## src/rtl/branch_predictor.sv

```systemverilog
// Direct-mapped BTB branch predictor with 2-bit counters; fetch prediction has 1-cycle latency.
// fetch_stall holds the registered prediction; a mispredicting resolve flushes it.
module branch_predictor #(
   parameter int PC_W  = 32,
   parameter int IDX_W = 4
) (
   input  logic            clock,
   input  logic            reset,
   input  logic            fetch_valid,
   input  logic [PC_W-1:0] fetch_pc,
   input  logic            fetch_stall,
   output logic            pred_valid,
   output logic            pred_taken,
   output logic [PC_W-1:0] pred_dst,
   input  logic            res_valid,
   input  logic [PC_W-1:0] res_src,
   input  logic [PC_W-1:0] res_dst,
   input  logic            res_taken,
   output logic            res_right
);

   localparam int N     = 1 << IDX_W;
   localparam int TAG_W = PC_W - IDX_W - 2;

   logic             btb_vld [N];
   logic [TAG_W-1:0] btb_tag [N];
   logic [PC_W-1:0]  btb_tgt [N];
   logic [1:0]       btb_ctr [N];

   logic [IDX_W-1:0] f_idx, r_idx;
   logic [TAG_W-1:0] f_tag, r_tag;
   logic             f_hit, f_taken, r_hit;
   logic [PC_W-1:0]  f_dst;
   logic [1:0]       r_ctr;
   logic [1:0]       unused_res_lsb;

   assign f_idx = fetch_pc[IDX_W+1:2];
   assign f_tag = fetch_pc[PC_W-1:IDX_W+2];
   assign r_idx = res_src[IDX_W+1:2];
   assign r_tag = res_src[PC_W-1:IDX_W+2];
   assign unused_res_lsb = res_src[1:0];

   // Both lookups read pre-update state; same-cycle updates are not bypassed.
   assign f_hit   = btb_vld[f_idx] && (btb_tag[f_idx] == f_tag);
   assign f_taken = f_hit && btb_ctr[f_idx][1];
   assign f_dst   = f_taken ? btb_tgt[f_idx] : fetch_pc + PC_W'(4);

   assign r_hit = btb_vld[r_idx] && (btb_tag[r_idx] == r_tag);
   assign r_ctr = btb_ctr[r_idx];

   always_comb begin
      res_right = 1'b1;
      if (res_valid) begin
         if (r_hit)
            res_right = (r_ctr[1] == res_taken) && (!res_taken || (btb_tgt[r_idx] == res_dst));
         else
            res_right = !res_taken;
      end
   end

   always_ff @(posedge clock or posedge reset) begin
      if (reset) begin
         for (int i = 0; i < N; i++) begin
            btb_vld[i] <= 1'b0;
            btb_tag[i] <= '0;
            btb_tgt[i] <= '0;
            btb_ctr[i] <= 2'd0;
         end
      end else if (res_valid) begin
         if (r_hit) begin
            if (res_taken) begin
               btb_ctr[r_idx] <= (r_ctr == 2'd3) ? 2'd3 : r_ctr + 2'd1;
               btb_tgt[r_idx] <= res_dst;
            end else begin
               btb_ctr[r_idx] <= (r_ctr == 2'd0) ? 2'd0 : r_ctr - 2'd1;
            end
         end else if (res_taken) begin
            btb_vld[r_idx] <= 1'b1;
            btb_tag[r_idx] <= r_tag;
            btb_tgt[r_idx] <= res_dst;
            btb_ctr[r_idx] <= 2'd2;
         end
      end
   end

   // A mispredict flush outranks both stall and a new fetch.
   always_ff @(posedge clock or posedge reset) begin
      if (reset) begin
         pred_valid <= 1'b0;
         pred_taken <= 1'b0;
         pred_dst   <= '0;
      end else if (res_valid && !res_right) begin
         pred_valid <= 1'b0;
      end else if (!fetch_stall) begin
         pred_valid <= fetch_valid;
         if (fetch_valid) begin
            pred_taken <= f_taken;
            pred_dst   <= f_dst;
         end
      end
   end

endmodule

```

## config.mk

```make
export PLATFORM = asap7
export DESIGN_NAME = branch_predictor
export DESIGN_NICKNAME = d
export VERILOG_FILES = /design/src/rtl/branch_predictor.sv
export SDC_FILE = /design/constraint.sdc
export NUM_CORES = 2
export LEC_CHECK = 0
export ABC_AREA = 1
export BUFFER_PORTS_ARGS = -buffer_cell BUFx3_ASAP7_75t_R
export CAP_MARGIN = 20
export CELL_PAD_IN_SITES_DETAIL_PLACEMENT = 1
export CELL_PAD_IN_SITES_GLOBAL_PLACEMENT = 1
export CORE_MARGIN = 0.5
export CORE_UTILIZATION = 45
export CORNER = TC
export CTS_BUF_LIST = BUFx4_ASAP7_75t_R BUFx8_ASAP7_75t_R
export CTS_CLUSTER_SIZE = 25
export DETAILED_ROUTE_END_ITERATION = 16
export GPL_TIMING_DRIVEN = 0
export PLACE_DENSITY_LB_ADDON = 0.1
export SYNTH_ARGS = -nofsm -noshare
export SYNTH_HDL_FRONTEND = slang
export SYNTH_SLANG_ARGS = --single-unit
```

## constraint.sdc

```tcl
# times in ps, capacitances in fF
create_clock -name clock -period 3880 [get_ports clock]
set_clock_uncertainty 5 [all_clocks]
set_input_delay 388 -clock clock [delete_from_list [all_inputs] [get_ports clock]]
set_output_delay 388 -clock clock [all_outputs]
set_load 5 [all_outputs]
```

After elaboration in Yosys (flattened, before gate mapping)
Index checks and enable logic that the tools add are counted.
{"block": "word_totals", "wordCells": 149, "ff_bits": 1010, "out_inout_bits": 35}
{"block": "classes", "n_eq_ne": 6, "n_addsub": 3, "n_lt_le_gt_ge": 3, "bitwise": 9, "muxes": 46, "reduce_logical": 15}
{"cell": "512-bit bitwise mux", "count": 1}
{"cell": "416-bit bitwise mux", "count": 1}
{"cell": "32-bit two-way mux", "count": 9}
{"cell": "32-bit binary-select mux with 4-bit select", "count": 2}
{"cell": "26-bit binary-select mux with 4-bit select", "count": 2}
{"cell": "26-bit two-way mux", "count": 5}
{"cell": "32-bit demux with 4-bit select", "count": 1}
{"cell": "26-bit demux with 4-bit select", "count": 1}
{"cell": "32-bit bitwise mux", "count": 2}
{"cell": "26-bit == test", "count": 2}
{"cell": "32-bit by 3-bit adder with 32-bit output (second input constant)", "count": 1}
{"cell": "32-bit == test", "count": 1}
{"cell": "16-bit OR", "count": 2}
{"cell": "16-bit bitwise AND", "count": 1}
{"cell": "2-bit binary-select mux with 4-bit select", "count": 2}
{"cell": "16-bit NOT", "count": 1}
{"cell": "2-bit two-way mux", "count": 7}
{"cell": "5-bit greater-or-equal comparator (second input constant)", "count": 2}
{"cell": "4-bit NOT with 5-bit output", "count": 2}
{"cell": "1-bit two-way mux", "count": 9}
{"cell": "1-bit binary-select mux with 4-bit select", "count": 2}
{"cell": "2-bit demux with 4-bit select", "count": 1}
{"cell": "1-bit logical AND", "count": 6}
{"cell": "3-bit AND reduction", "count": 2}
{"cell": "other kinds (13)", "count": 17}

Depth between registers and ports, before layout
{"block": "depth", "depth_word": 13, "ltp_mapped": 24, "ltp_nobuf": 17}

Worst setup path after synthesis
OpenSTA, ideal clock, no wires.
{"block": "synth_timing", "path_kind": "input-to-output", "start": "input port res_src[2]", "end": "output port res_right", "setup_slack_ps": 2738.2, "required_time_ps": 3487.0, "stages": 21, "arrival_time_ps": 748.8, "cell_sequence": "BUFx6f > INVx5 > BUFx6f > BUFx3 > BUFx3 > NAND2x1 > AOI21x1 > INVx1 > AOI21x1 > NOR2x1 > NAND3x1 > NAND2x1 > NOR2x1 > NAND2x1 > NOR2x1 > INVx1 > NOR2x1 > AOI21x1 > OAI21x1 > BUFx6f > BUFx12f"}
{"block": "synth_via", "elab_chain_len": 9, "elab_cells_between_ends": 21, "classes_between": "eq/ne: 3; mux: 14; bitwise: 1; reduce/logical: 3"}
{"item": "start: declaration", "line": "16", "rtl": "input logic [PC_W-1:0] res_src,"}
{"item": "4-bit NOT with 5-bit output (not written as such) *", "line": "48, 49, 55"}
{"item": "32-bit binary-select mux with 4-bit select", "line": "55", "rtl": "res_right = (r_ctr[1] == res_taken) && (!res_taken || (btb_tgt[r_idx] == res_dst));"}
{"item": "32-bit two-way mux (not written as such) (2 in series)", "line": "55"}
{"item": "32-bit == test", "line": "55"}
{"item": "1-bit logical OR", "line": "55"}
{"item": "1-bit logical AND", "line": "55"}
{"item": "1-bit two-way mux *", "line": "54", "rtl": "if (r_hit)"}
{"item": "1-bit two-way mux *", "line": "53", "rtl": "if (res_valid) begin"}
{"item": "end: declaration", "line": "19", "rtl": "output logic res_right"}
Mark *: on every way between the ends. The rest lies on a longest branch, timed or not. The select of a mux whose other input is x is not followed.

Final worst setup path
{"block": "layout_timing", "start": "input port res_src[5]", "end": "output port res_right"}
Same word-level chain as after synthesis.

==> results.sh <==
export IMPL_run_status="completed"
export IMPL_mostFrequentLayoutCell="NOR2x1"
export IMPL_core_area_mm2=0.00245
export IMPL_m3_usage_pct=45.9
export IMPL_crit_path_end_kind="primary output"
export IMPL_antenna_cells=0
export IMPL_maxCapViolations=0
export IMPL_yosysUniqueCellTypes=45
export IMPL_vias_per_cell=9.73
export IMPL_timing_critical_path_from="res_src[5]"
export IMPL_irDropWorstVdd_mv=0.447
export IMPL_hold_viol_final=0
export IMPL_m3_length_mm=23.9
export IMPL_cp_arrival_ps=1034
export IMPL_crit_buf_inv=8
export IMPL_r2r_start="btb_tag[9]"
export IMPL_min_period_ps=1427
export IMPL_seq_area_frac_synth_pct=34.5
export IMPL_period_share_pct=36.8
export IMPL_globalRoutem2Util_pct=54.5
export IMPL_relSlewSlack_pct=38.7
export IMPL_max_freq_mhz=701
export IMPL_start_util_pct=45.3
export IMPL_netlist_area_mm2=0.00111
export IMPL_ys_ff_latch=1010
export IMPL_path_class="in2out"
export IMPL_root_buffer="BUFx8"
export IMPL_drt_initial_drc_count=3020
export IMPL_cp_required_ps=3487
export IMPL_die_area_mm2=0.00257
export IMPL_grt_pass1_vias=81600
export IMPL_overflow=0
export IMPL_synth_async_reset_ratio_pct=100
export IMPL_finalSetupViolations=0
export IMPL_p_leak_nw=801
export IMPL_yosys_warnings=1
export IMPL_gp_congestion=0.721
export IMPL_slew_viol_final=0
export IMPL_clk_path_buf_depth=3
export IMPL_dp_slack_ps=2497
export IMPL_drt_m2_wl_mm=16.8
export IMPL_drc=0
export IMPL_slowest_delay_ps=76
export IMPL_critPathTopFamily="buffers and inverters"
export IMPL_std_cell_rows=183
export IMPL_synth_main_ff_cell="DFFASRHQNx1"
export IMPL_finalSetupTns_ps=0
export IMPL_grt_use_total_pct=25.5
export IMPL_clk_pin_slew_ps=15
export IMPL_postCtsSetupRepairBufs=0
export IMPL_crit_fanout=10
export IMPL_synthCells=8693
export IMPL_rsz0062_at_grt="no"
export IMPL_critical_path_startpoint_type="input pin"
export IMPL_grt_pass1_wl_mm=71.0
export IMPL_final_setup_worst_slack_ps=2453
export IMPL_area_delta_synth_final_pct=9.79
export IMPL_dr_pass1_iters=6
export IMPL_avgRoutedWirePerCell_um=5.35
export IMPL_ioPinCount=137
export IMPL_cts_resized_gates=0
export IMPL_cts_sinks=1010
export IMPL_die_w_um=50.6
export IMPL_final_cells=10500
export IMPL_path_cells="BUFx3 > INVx2 > NAND2x1 > BUFx6f > BUFx6f > BUFx2 > AOI21x1 > NOR2x1 > AOI21x1 > OAI21x1 > NOR2x1 > NAND3x1 > NOR2x1 > AOI21x1 > OAI21x1 > BUFx6f > BUFx12f > BUFx3"
export IMPL_busiest_layer="M2"
export IMPL_place_inst=10300
export IMPL_cts_tree="built"
export IMPL_grt_max_degree=57
export IMPL_use_m4_pct=19.8
export IMPL_ctsHoldBuffers=0
export IMPL_portBuffers=82
export IMPL_cp_slowest_cell="BUFx2"
export IMPL_htreeDepth=4
export IMPL_die_h_um=50.6
export IMPL_wl_mm=56.1
export IMPL_drtAntennaViolNets=0
export IMPL_hold_class="reg2reg"
export IMPL_min_from="btb_vld[15]"
export IMPL_cts_made_buffers=140
export IMPL_syn_area_per_cell_um2=0.128
export IMPL_most_common_layout_cells="1,901 x NOR2x1, 1,010 x DFFASRHQNx1, 1,010 x TIEHIx1"
export IMPL_route_m4_wl_mm=12.9
export IMPL_insertion_delay_ps=120
export IMPL_worstMarginPinSlew_ps=196
export IMPL_fin_nets=10000
export IMPL_dpl_hpwl_mm=39.9
export IMPL_p_per_area_mw_per_mm2=937
export IMPL_drive_gt1_share_pct=15.5
export IMPL_vias=102000
-- cells in the mapped netlist, types with 11 or more instances --
master | number | share of area [%]
AND2x2 | 54 | 0.43
AND3x1 | 177 | 1.4
AO21x1 | 1009 | 8.0
AO221x1 | 63 | 0.83
AO22x1 | 18 | 0.21
AO32x1 | 14 | 0.15
AOI21x1 | 617 | 6.5
AOI22x1 | 92 | 1.2
BUFx12f | 37 | 0.88
BUFx2 | 419 | 2.8
BUFx3 | 142 | 1.1
BUFx4f | 40 | 0.42
BUFx5 | 11 | 0.12
BUFx6f | 85 | 1.1
DFFASRHQNx1 | 1010 | 35
INVx1 | 872 | 3.4
NAND2x1 | 574 | 4.5
NAND2x2 | 36 | 0.47
NAND3x1 | 141 | 2.0
NOR2x1 | 1901 | 15
NOR3x1 | 48 | 0.69
OA211x2 | 69 | 0.73
OA21x2 | 198 | 1.8
OA22x2 | 22 | 0.29
OAI21x1 | 817 | 8.6
OAI22x1 | 65 | 0.85
OR2x2 | 11 | 0.087
OR3x1 | 31 | 0.24
XNOR2x2 | 14 | 0.20
XOR2x2 | 50 | 0.72
-- registers in the layout, indices dropped and copies added (netlist names) --
signal / cells
btb_tgt: 512
btb_tag: 416
btb_ctr: 32
pred_dst: 32
btb_vld: 16
pred_taken: 1
pred_valid: 1
-- worst paths after layout --
kind / to / slack (ps) / depth (start not counted)
worst min register to register: btb_vld[15] / 51 / 1
worst max register to register: btb_tag[185] / 3226 / 18
worst min-delay path: btb_vld[15] / 51 / 1
min in group asynchronous: btb_tgt[126] / 285 / 2
max in group asynchronous: btb_tag[303] / 3235 / 7
worst max-delay path: res_right / 2453 / 18
-- final cells by class --
class	count	area (um2)
timing repair buffer	103	16.1
fill	16900	1230
clock inverter	25	1.68
clock buffer	207	33.3
tie	1010	44.2
inverter	882	38.9
buffer	736	71.2
multi-input combinational	6064	616
sequential	1010	383
tap	458	13.4
-- metrics by stage --
step / instance area (um2) / power, mW / util [%] / hold WS, ps
3_5_place_dp: 1180 / 0.838 / 48.3 / 51.7
2_1_floorplan: 1150 / 0.775 / - / 48.8
3_3_place_gp: 1170 / 0.852 / 47.9 / 50.8
4_1_cts: 1220 / 1.12 / 49.7 / 51.4
6_report: 1220 / 1.14 / 49.7 / 51.3
5_1_grt: 1220 / 1.16 / 49.7 / 53.8
-- cell families (layout without fill, tap and decap cells) --
| family | count (synthesis) | count (layout) | synth area share (%) |
|---|---|---|---|
| xor gates and xnor gates | 66 | 66 | 0.957 |
| and+or+nand+nor | 2997 | 2997 | 25.2 |
| AOI/OAI and AO/OA | 3001 | 3001 | 29.4 |
| buffers and inverters | 1618 | 1953 | 9.93 |
| other | 1 | 1010 | 0.00394 |
| DFF | 1010 | 1010 | 34.5 |
-- routing by layer --
layer | share of wire [%] | vias up
M6 | 0.33 | 10
M2 | 30 | 57400
M3 | 43 | 12800
M5 | 4.2 | 196
M4 | 23 | 1790
M7 | 0.012 | -
M1 | - | 29900
-- report_power, final --
part / switching, mW / leakage, nW / internal, mW
Combinational: 0.232 / 573 / 0.163
Sequential: 0.0853 / 182 / 0.367
Clock: 0.128 / 46.3 / 0.165
Total: 0.445 / 801 / 0.695
Note: power is estimated with default switching activity, not from simulation.
